===== config.mk =====
export PLATFORM = asap7
export DESIGN_NAME = overlay_rom_addr_gen
export DESIGN_NICKNAME = d
export VERILOG_FILES = /design/src/rtl/overlay_pkg.sv /design/src/rtl/overlay_delay_line.sv /design/src/rtl/overlay_rom_addr_gen.sv
export SDC_FILE = /design/constraint.sdc
export NUM_CORES = 1
export LEC_CHECK = 0
export ABC_AREA = 0
export ABC_CLOCK_PERIOD_IN_PS = 650
export BUFFER_PORTS_ARGS = -buffer_cell BUFx4_ASAP7_75t_R
export CELL_PAD_IN_SITES_DETAIL_PLACEMENT = 1
export CELL_PAD_IN_SITES_GLOBAL_PLACEMENT = 1
export CORE_MARGIN = 2
export CORE_UTILIZATION = 52
export CORNER = BC
export DETAILED_ROUTE_END_ITERATION = 10
export GPL_TIMING_DRIVEN = 1
export MAX_ROUTING_LAYER = M5
export PLACE_DENSITY_LB_ADDON = 0.1
export SYNTH_ARGS = -nofsm -noshare
export SYNTH_HDL_FRONTEND = slang
export SYNTH_SLANG_ARGS = --single-unit
export TNS_END_PERCENT = 10

===== constraint.sdc =====
# times in ps, capacitances in fF
create_clock -name clk -period 650 [get_ports clk]
set_input_delay 65 -clock clk [delete_from_list [all_inputs] [get_ports clk]]
set_output_delay 65 -clock clk [all_outputs]
set_load 5 [all_outputs]

===== src/rtl/overlay_pkg.sv =====
// Constants and types shared by the overlay address generator, bit repeater and mixer.
package overlay_pkg;

  localparam int unsigned H_ACTIVE_DEF = 1280;
  localparam int unsigned V_ACTIVE_DEF = 720;
  localparam int unsigned OVL_W_DEF    = 256;
  localparam int unsigned OVL_H_DEF    = 64;
  localparam int unsigned ADDR_W_DEF   = 14;
  localparam int unsigned ROM_LAT_DEF  = 2;

  localparam int unsigned PIX_W = 24;
  localparam int unsigned CNT_W = 12;

  // Video timing, pixel and window-hit flag, delayed together.
  typedef struct packed {
    logic             vs;
    logic             hs;
    logic             de;
    logic [PIX_W-1:0] pix;
    logic             hit;
  } vid_bus_t;

  // Raster counters stick at all-ones instead of wrapping.
  function automatic logic [CNT_W-1:0] sat_inc(input logic [CNT_W-1:0] v);
    return (v == '1) ? v : v + CNT_W'(1);
  endfunction

endpackage


===== src/rtl/overlay_delay_line.sv =====
// Fixed-depth register delay line with asynchronous active-low clear.
module overlay_delay_line #(
  parameter int unsigned WIDTH = 1,
  parameter int unsigned DEPTH = 1
) (
  input  logic             clk_i,
  input  logic             rst_ni,
  input  logic [WIDTH-1:0] d_i,
  output logic [WIDTH-1:0] q_o
);

  logic [WIDTH-1:0] stage_q [DEPTH];

  always_ff @(posedge clk_i or negedge rst_ni) begin
    if (!rst_ni) begin
      for (int unsigned i = 0; i < DEPTH; i++) stage_q[i] <= '0;
    end else begin
      stage_q[0] <= d_i;
      for (int unsigned i = 1; i < DEPTH; i++) stage_q[i] <= stage_q[i-1];
    end
  end

  assign q_o = stage_q[DEPTH-1];

endmodule


===== src/rtl/overlay_rom_addr_gen.sv =====
// Raster tracker producing overlay bitmap ROM addresses, with video timing,
// pixels and the window-hit flag delayed to line up with the ROM output.
module overlay_rom_addr_gen
  import overlay_pkg::*;
#(
  parameter int unsigned H_ACTIVE = overlay_pkg::H_ACTIVE_DEF,
  parameter int unsigned V_ACTIVE = overlay_pkg::V_ACTIVE_DEF,
  parameter int unsigned OVL_W    = overlay_pkg::OVL_W_DEF,
  parameter int unsigned OVL_H    = overlay_pkg::OVL_H_DEF,
  parameter int unsigned ADDR_W   = overlay_pkg::ADDR_W_DEF,
  parameter int unsigned ROM_LAT  = overlay_pkg::ROM_LAT_DEF,
  parameter bit          VS_POL   = 1'b1
) (
  input  logic              clk,
  input  logic              rst_n,
  input  logic              vs_in,
  input  logic              hs_in,
  input  logic              de_in,
  input  logic [PIX_W-1:0]  pix_in,
  input  logic              ovl_en,
  input  logic [CNT_W-1:0]  ovl_x,
  input  logic [CNT_W-1:0]  ovl_y,
  output logic [ADDR_W-1:0] rom_addr,
  output logic              rom_rd,
  output logic              vs_out,
  output logic              hs_out,
  output logic              de_out,
  output logic [PIX_W-1:0]  pix_out,
  output logic              ovl_hit
);

  localparam int unsigned LAT = 1 + ROM_LAT;
  localparam int unsigned XW  = $clog2(OVL_W);
  localparam int unsigned YW  = $clog2(OVL_H);
  localparam logic [CNT_W:0] OVL_W_E = OVL_W[CNT_W:0];
  localparam logic [CNT_W:0] OVL_H_E = OVL_H[CNT_W:0];

  if ((XW + YW) != ADDR_W || (1 << XW) != OVL_W || OVL_W > H_ACTIVE ||
      OVL_H > V_ACTIVE || ROM_LAT < 1 || ROM_LAT > 4) begin : g_param_check
    $error("overlay_rom_addr_gen: inconsistent parameters");
  end

  logic              vs_prev_q, de_prev_q, frame_valid_q, en_q;
  logic [CNT_W-1:0]  x_cnt_q, x_cnt_d, y_cnt_q, y_cnt_d, x0_q, y0_q;
  logic [ADDR_W-1:0] rom_addr_q, rom_addr_d;
  logic              rom_rd_q;

  logic              vs_start, fv_eff, en_eff, hit;
  logic [CNT_W-1:0]  x_eff, y_eff, x0_eff, y0_eff;
  logic [XW-1:0]     dx;
  logic [YW-1:0]     dy;
  vid_bus_t          vid_in, vid_out;

  assign vs_start = (vs_in == VS_POL) && (vs_prev_q != VS_POL);

  // A vs_start pixel is evaluated as if the new frame state were already
  // loaded, so a coincident de_in pixel lands at x=0, y=0 of the new window.
  always_comb begin
    x_eff  = vs_start ? '0     : x_cnt_q;
    y_eff  = vs_start ? '0     : y_cnt_q;
    x0_eff = vs_start ? ovl_x  : x0_q;
    y0_eff = vs_start ? ovl_y  : y0_q;
    en_eff = vs_start ? ovl_en : en_q;
    fv_eff = vs_start | frame_valid_q;

    hit = fv_eff & en_eff & de_in
        & ({1'b0, x_eff} >= {1'b0, x0_eff}) & ({1'b0, x_eff} < ({1'b0, x0_eff} + OVL_W_E))
        & ({1'b0, y_eff} >= {1'b0, y0_eff}) & ({1'b0, y_eff} < ({1'b0, y0_eff} + OVL_H_E));

    dx = XW'(x_eff - x0_eff);
    dy = YW'(y_eff - y0_eff);
    rom_addr_d = hit ? {dy, dx} : '0;

    x_cnt_d = x_cnt_q;
    y_cnt_d = y_cnt_q;
    if (vs_start) begin
      x_cnt_d = de_in ? CNT_W'(1) : '0;
      y_cnt_d = '0;
    end else if (de_in) begin
      x_cnt_d = sat_inc(x_cnt_q);
    end else if (de_prev_q) begin
      x_cnt_d = '0;
      y_cnt_d = sat_inc(y_cnt_q);
    end
  end

  always_ff @(posedge clk or negedge rst_n) begin
    if (!rst_n) begin
      vs_prev_q     <= 1'b0;
      de_prev_q     <= 1'b0;
      frame_valid_q <= 1'b0;
      en_q          <= 1'b0;
      x_cnt_q       <= '0;
      y_cnt_q       <= '0;
      x0_q          <= '0;
      y0_q          <= '0;
      rom_addr_q    <= '0;
      rom_rd_q      <= 1'b0;
    end else begin
      vs_prev_q  <= vs_in;
      de_prev_q  <= de_in;
      x_cnt_q    <= x_cnt_d;
      y_cnt_q    <= y_cnt_d;
      rom_addr_q <= rom_addr_d;
      rom_rd_q   <= hit;
      if (vs_start) begin
        frame_valid_q <= 1'b1;
        x0_q          <= ovl_x;
        y0_q          <= ovl_y;
        en_q          <= ovl_en;
      end
    end
  end

  assign rom_addr = rom_addr_q;
  assign rom_rd   = rom_rd_q;

  assign vid_in = {vs_in, hs_in, de_in, pix_in, hit};

  overlay_delay_line #(
    .WIDTH ($bits(vid_bus_t)),
    .DEPTH (LAT)
  ) u_vid_dly (
    .clk_i  (clk),
    .rst_ni (rst_n),
    .d_i    (vid_in),
    .q_o    (vid_out)
  );

  assign vs_out  = vid_out.vs;
  assign hs_out  = vid_out.hs;
  assign de_out  = vid_out.de;
  assign pix_out = vid_out.pix;
  assign ovl_hit = vid_out.hit;

endmodule


==> impl_metrics.py, run 1 <==
metrics = {
    "power": {
        "ir_drop_v": 0.00222,
        "power.density_nw_per_um2": 6100,
        "switching_share_pct": 32.2,
        "design_power_total_uw": 772,
        "sequentialPowerShare_pct": 37.9,
        "clock_power_share_pct": 42.2,
        "p_int_uw": 524,
        "switching_power_uw": 249,
        "comb_power_share_pct": 19.9,
        "total_leakage_power_uw": 0.0616,
    },
    "floorplan": {
        "dieWidth_um": 18.2,
        "placeableCoreArea_um2": 199,
        "io_pins": 97,
        "die_y_um": 18.2,
        "num_rows": 52,
        "start_util_pct": 53.1,
        "die_area_um2": 333,
    },
    "global_routing": {
        "grt_use_total_pct": 10.2,
        "grt_pass1_vias": 6636,
        "gr-total-overflow": 0,
        "grt_max_degree": 99,
        "grt_pass1_wl_mm": 3.42,
    },
    "clocking": {
        "cts_tree": "built",
        "clk_path_buf_depth": 2,
        "cts_resized": 0,
        "post-cts-setup-buffers": 0,
        "clock-root-buffer": "BUFx4",
        "insertion_delay_ps": 65,
        "numCtsBuffers": 17,
        "clock-sinks": 148,
        "clk_pin_slew_ps": 14,
        "cts_max_level": 4,
    },
    "detailed_routing": {
        "routedWlPerCell_um": 2.05,
        "drt_pass1_iterations": 4,
        "drtIter0Drc": 176,
        "wl_m2_um": 809,
        "wl_m4_um": 152,
        "dr_wl_m3_mm": 1.09,
        "via_count": 6767,
        "drc": 0,
        "via_per_inst": 6.55,
        "drt.antenna.violating_nets": 0,
        "drt-total-wl_mm": 2.12,
    },
    "layout": {
        "drive_above_1_share_pct": 30.1,
        "nFillCells": 1457,
        "fin_nets": 971,
        "area_delta_synth_final_pct": 20.1,
        "final_core_util_pct": 63.8,
        "antennaDiodeCount": 0,
    },
    "critical_path": {
        "end_kind": "register",
        "crit_arrival_ps": 462,
        "start_kind": "register",
        "required_ps": 696,
        "critical_path_peak_fanout": 58,
        "critPathKind": "register to register",
    },
    "sta": {
        "fmax_mhz": 2410,
        "hold_violations": 0,
        "finClkSkew_ps": 7.14,
        "grt_setup_unrepaired": "no",
        "relSlewSlack_pct": 16.5,
        "maxSlewViolCount": 0,
        "tightest_slew_ps": 267,
        "setup_viol": 0,
        "layout_min_cycle_time_ps": 415,
        "tns_ps": 0,
        "period_share_pct": 63.9,
    },
    "run_status": {
        "status": "completed",
    },
    "synth": {
        "synth_cells": 707,
        "synthArstFlopShare_pct": 100,
        "synth_seq_cells": 148,
        "synth_cell_type_count": 41,
        "yosysSeqAreaShare_pct": 53.2,
        "synth_warnings": 1,
        "synth_ff_type": "DFFASRHQNx1",
        "synth.cell_area_um2": 105,
        "synth_area_per_cell_um2": 0.149,
    },
    "run": {
        "drv_cap": 0,
    },
    "min_path": {
        "hold_path.class": "primary input to register",
    },
    "place": {
        "place_hpwl_mm": 1.63,
        "gp_congestion": 0.598,
        "portBuffers": 96,
    },
}
-- what timing repair did --
| item | in CTS | in global routing |
|---|---|---|
| hold buffers | 0 | 3 |
| endpoints found under the hold margin | 0 | 3 |
| setup endpoints to repair | 0 | 0 |
-- power by group through the flow --
stage / registers, µW / clock network [µW] / logic, µW
CTS: 293 / 329 / 153
finish: 293 / 326 / 153
floorplan: 292 / 0 / 129
global route: 294 / 341 / 161
global placement: 298 / 0 / 151
detailed placement: 298 / 0 / 153
-- routing by layer --
metal / track usage (%) / share of wire, %
M2: 17.4 / 38
M3: 16.2 / 51
M4: 2.35 / 7.2
M5: 2.12 / 3.2
M6: - / 0
M7: - / 0
-- path summary, 6_finish.rpt --
path / endpoint / slack (ps) / depth (start not counted) / from
max in group asynchronous: u_vid_dly.stage_q[75] / 456 / 2 / rst_n
setup reg to reg: rom_addr[13] / 235 / 9 / vs_prev_q
hold reg to reg: u_vid_dly.stage_q[44] / 27 / 1 / u_vid_dly.stage_q[72]
setup / recovery: rom_addr[13] / 235 / 9 / vs_prev_q
hold / removal: u_vid_dly.stage_q[59] / 3 / 1 / pix_in[2]
min in group asynchronous: u_vid_dly.q_o[13] / 10 / 1 / rst_n
-- cell families (layout without fill, tap and decap cells) --
family                   count (synthesis)  after routing  share of synthesized area, %
other                                    1            148                        0.0415
flip-flops                             148            148                          53.2
AO/OA/AOI/OAI                          122            122                          13.0
adder cells (fa/ha/maj)                  2              2                         0.249
XOR/XNOR                                36             36                          5.47
AND/OR/NAND/NOR                        202            202                          18.0
buffers and inverters                  196            271                          10.1
-- worst max-delay path, stage by stage, from the launching register on --
cell and delay [ps]:
DFFASRHQNx1 71, NAND2x2 89, BUFx3 49, NAND2x1 16, AND3x1 16, OA33x2 29, OR4x1 26, AO21x1 17
AOI22x1 36, AND5x1 37
-- stage by stage --
stage | instance area, µm² | worst slack, ps | std cells | hold slack (ps)
2_1_floorplan | 112 | 349 | 854 | 30.8
3_3_place_gp | 120 | 242 | 999 | 30.8
3_5_place_dp | 120 | 233 | 999 | 31.2
4_1_cts | 126 | 234 | 1030 | 3.40
5_1_grt | 127 | 218 | 1033 | 0.0403
6_report | 127 | 235 | 1033 | 3.01
-- registers in the layout (all words and copies together) (netlist names) --
register and cells:
u_vid_dly.stage_q 55, u_vid_dly.q_o 28, rom_addr 14, x0_q 12, x_cnt_q 12, y0_q 12, y_cnt_q 12, en_q 1
frame_valid_q 1, vs_prev_q 1
-- cell usage in the layout (no fill, tap or decap), types with 2 or more instances in the layout --
cell / instances
INVx1: 139
OA211x2: 9
DFFASRHQNx1: 148
MAJx2: 2
OR2x2: 29
OA21x2: 30
AO32x1: 4
NOR2x1: 14
OAI22x1: 3
AO221x1: 7
CKINVDCx6p67: 2
BUFx10: 16
NAND2x1: 28
AOI22x1: 3
AND4x2: 10
BUFx2: 3
AND3x1: 34
AO21x1: 32
AND4x1: 10
BUFx4: 97
NAND3x1: 2
TIEHIx1: 148
CKINVDCx5p33: 3
INVx4: 4
OAI21x1: 15
XNOR2x2: 22
OR3x1: 30
AND2x2: 21
OR4x1: 14
XOR2x2: 14
AOI21x1: 9
AO22x1: 2
OR5x1: 5
BUFx3: 2
OA22x2: 3
INVx5: 3
-- synthesized netlist by cell type, types with 3 or more instances --
cell type    instances  share of area (%)
DFFASRHQNx1        148                 53
INVx1              139                5.8
BUFx2               45                3.1
AND3x1              34                2.8
AO21x1              32                2.7
OA21x2              30                2.9
OR3x1               30                2.5
NAND2x1             29                2.4
OR2x2               29                2.4
XNOR2x2             22                3.3
AND2x2              21                1.7
OAI21x1             15                1.7
NOR2x1              14                1.2
OR4x1               14                1.4
XOR2x2              14                2.1
AND4x1              10               0.97
AND4x2              10                1.1
AOI21x1              9                1.0
OA211x2              9                1.0
BUFx3                8               0.66
AO221x1              7               0.97
OR5x1                5               0.55
AO32x1               4               0.44
AOI22x1              3               0.41
BUFx6f               3               0.41
OA22x2               3               0.41
OAI22x1              3               0.41
-- final cells by class --
class                   count  area (µm²)  area share (%)
multi-input cells         362        38.8            30.6
flip-flops and latches    148        56.1            44.3
clock inverters            13        2.39            1.89
repair buffers            101        10.2            8.05
clock buffers              18        3.60            2.84
tie cells                 148        6.47            5.11
well taps                 104        3.03            2.39
inverters                 139        6.08            4.80
No activity file was read; power rests on OpenSTA's default activity.
==> run 2: changes to the inputs <==
--- a/config.mk
+++ b/config.mk
@@ -5,13 +5,13 @@
 export SDC_FILE = /design/constraint.sdc
 export NUM_CORES = 1
 export LEC_CHECK = 0
-export ABC_AREA = 0
-export ABC_CLOCK_PERIOD_IN_PS = 650
+export ABC_AREA = 1
+export ABC_CLOCK_PERIOD_IN_PS = 420
 export BUFFER_PORTS_ARGS = -buffer_cell BUFx4_ASAP7_75t_R
 export CELL_PAD_IN_SITES_DETAIL_PLACEMENT = 1
 export CELL_PAD_IN_SITES_GLOBAL_PLACEMENT = 1
 export CORE_MARGIN = 2
-export CORE_UTILIZATION = 52
+export CORE_UTILIZATION = 48
 export CORNER = BC
 export DETAILED_ROUTE_END_ITERATION = 10
 export GPL_TIMING_DRIVEN = 1
==> constraint.sdc (replaced) <==
# times in ps, capacitances in fF
create_clock -name clk -period 420 [get_ports clk]
set_input_delay 42 -clock clk [delete_from_list [all_inputs] [get_ports clk]]
set_output_delay 42 -clock clk [all_outputs]
set_load 5 [all_outputs]
==> run 2 against run 1 <==
Net effect:
- clock skew decreased by 1.9 ps
- worst hold slack worse by 0.32 ps
- area after synthesis is 4.8% higher
- clock power up 59%
- register-to-register slack got worse by 190 ps
- largest power group unchanged
- critical endpoint is now rom_addr[3]
- highest routed layer unchanged
==> impl_metrics.py, run 2 <==
metrics = {
    "clocking": {
        "clock-root-buffer": "BUFx4",
        "cts_tree": "built",
        "clock-sinks": 148,
        "numCtsBuffers": 17,
        "post-cts-setup-buffers": 0,
        "clk_path_buf_depth": 2,
        "insertion_delay_ps": 64,
        "cts_max_level": 4,
        "clk_pin_slew_ps": 16,
        "cts_resized": 0,
    },
    "run": {
        "drv_cap": 0,
    },
    "global_routing": {
        "gr-total-overflow": 0,
        "grt_max_degree": 121,
        "grt_pass1_wl_mm": 3.56,
        "grt_pass1_vias": 7070,
        "grt_use_total_pct": 9.66,
    },
    "sta": {
        "grt_setup_unrepaired": "no",
        "tns_ps": 0,
        "layout_min_cycle_time_ps": 378,
        "worst_hold_slack_ps": 2.69,
        "setup_ws_ps": 41.8,
        "period_share_pct": 90.0,
        "maxSlewViolCount": 0,
        "fmax_mhz": 2640,
        "relSlewSlack_pct": 59.1,
        "tightest_slew_ps": 131,
        "finClkSkew_ps": 5.21,
        "setup_viol": 0,
        "hold_violations": 0,
    },
    "layout": {
        "fin_nets": 1081,
        "antennaDiodeCount": 0,
        "drive_above_1_share_pct": 26.9,
        "area_delta_synth_final_pct": 24.4,
        "largest_register": "u_vid_dly.stage_q",
        "nFillCells": 1619,
        "largest_reg_flops": 55,
        "final_common_cell": "INVx1",
        "mostFrequentLayoutCells": "INVx1, DFFASRHQNx1, TIEHIx1",
        "final_core_util_pct": 61.2,
    },
    "critical_path": {
        "end_kind": "register",
        "critical_path_peak_fanout": 47,
        "critPathKind": "register to register",
        "crit_arrival_ps": 431,
        "required_ps": 473,
        "start_kind": "register",
    },
    "detailed_routing": {
        "routedWlPerCell_um": 1.90,
        "drtIter0Drc": 197,
        "drt_pass1_iterations": 3,
        "drt-total-wl_mm": 2.18,
        "drt.antenna.violating_nets": 0,
        "drc": 0,
        "via_per_inst": 5.99,
        "via_count": 6887,
    },
    "synth": {
        "synth_top_cell_area_share_pct": 50.7,
        "synth_area_leader_cell": "DFFASRHQNx1",
        "synth_warnings": 1,
        "synth_cells": 738,
        "synth_cell_type_count": 36,
        "synth_seq_cells": 148,
        "synth.most_common_cell": "INVx1",
        "synth_common_cells": "INVx1, DFFASRHQNx1, NOR2x1, NAND2x1, AOI21x1",
        "synthArstFlopShare_pct": 100,
        "ys_top_cells_by_area": "DFFASRHQNx1, INVx1, AOI21x1",
        "synth_area_per_cell_um2": 0.150,
        "synth_ff_type": "DFFASRHQNx1",
        "yosysSeqAreaShare_pct": 50.7,
        "synth.cell_area_um2": 111,
    },
    "run_status": {
        "status": "completed",
    },
    "place": {
        "gp_congestion": 0.597,
        "dp_slack_ps": 47.9,
        "place_hpwl_mm": 1.63,
        "portBuffers": 96,
    },
    "floorplan": {
        "num_rows": 55,
        "start_util_pct": 49.2,
        "die_y_um": 19.2,
        "die_area_um2": 368,
        "io_pins": 97,
        "placeableCoreArea_um2": 225,
        "dieWidth_um": 19.2,
    },
    "power": {
        "ir_drop_v": 0.00271,
        "total_leakage_power_uw": 0.0637,
        "power.density_nw_per_um2": 8940,
    },
    "min_path": {
        "hold_path.class": "primary input to async pin",
    },
}
==> run 2: kinds of logic (layout without fill, tap and decap cells) <==
kind of cell             count (synthesis)  count (layout)  synth area share (%)
buffers and inverters                  227             382                  11.8
AND/OR/NAND/NOR                        206             206                  20.2
flip-flops                             148             148                  50.7
AO/OA/AOI/OAI                          128             128                  13.1
XOR/XNOR                                26              26                  3.77
adder cells (fa/ha/maj)                  2               2                 0.237
other                                    1             148                0.0396
==> run 2: critical path, stage by stage (launching register included) <==
cell and delay [ps]:
DFFASRHQNx1 53, BUFx3 28, AND2x4 42, NOR2x1 36, INVx1 20, AND2x2 19
INVx1 5, AND3x1 12, AND2x2 16, INVx1 7, NOR2x1 8, NAND2x1 11
NAND2x1 11, NAND3x2 61, NOR3x1 21
==> run 2: layout make-up <==
cell class | instances | area, µm² | area share, %
Clock inverter | 14 | 3.24 | 2.35
Multi-Input combinational cell | 362 | 41.3 | 30.0
Timing Repair Buffer | 168 | 15.8 | 11.5
Tie cell | 148 | 6.47 | 4.71
Sequential cell | 148 | 56.1 | 40.8
Inverter | 182 | 7.98 | 5.80
Tap cell | 110 | 3.21 | 2.33
Clock buffer | 18 | 3.44 | 2.50
==> run 2: through the flow <==
stage | total power, µW | instances | area [µm²]
final | 1230 | 1150 | 138
after global routing | 1270 | 1150 | 138
after CTS | 1230 | 1145 | 137
after detailed placement | 706 | 1053 | 126
after global placement | 702 | 1053 | 126
after floorplan | 661 | 885 | 117
==> run 2: where the power goes <==
group	internal [µW]	switching, µW
registers	421	18.4
logic	116	157
clock network	259	258
==> run 2: repair_timing <==
item	4_1_cts	5_1_grt
endpoints found under the hold margin	34	22
hold buffers	60	3
endpoints found under the setup margin	0	0
==> run 2: final timing paths <==
path                                       start               endpoint  slack, ps  cells past startpoint
setup / recovery                       vs_prev_q            rom_addr[3]         42                     14
hold / removal                             rst_n  u_vid_dly.stage_q[48]          3                      3
setup reg to reg                       vs_prev_q            rom_addr[3]         42                     14
hold reg to reg            u_vid_dly.stage_q[64]  u_vid_dly.stage_q[36]         27                      1
max in group asynchronous                  rst_n  u_vid_dly.stage_q[73]        330                      5
min in group clk                        ovl_x[5]                x0_q[5]          3                      2
==> run 2: routing by layer <==
| metal | wire length (µm) | track usage, % | vias up |
|---|---|---|---|
| M7 | 0 | - | - |
| M6 | 0 | - | 0 |
| M5 | 77 | 2.18 | 0 |
| M4 | 156 | 2.08 | 60 |
| M3 | 1150 | 15.9 | 266 |
| M2 | 797 | 15.9 | 3926 |
| M1 | - | - | 2635 |
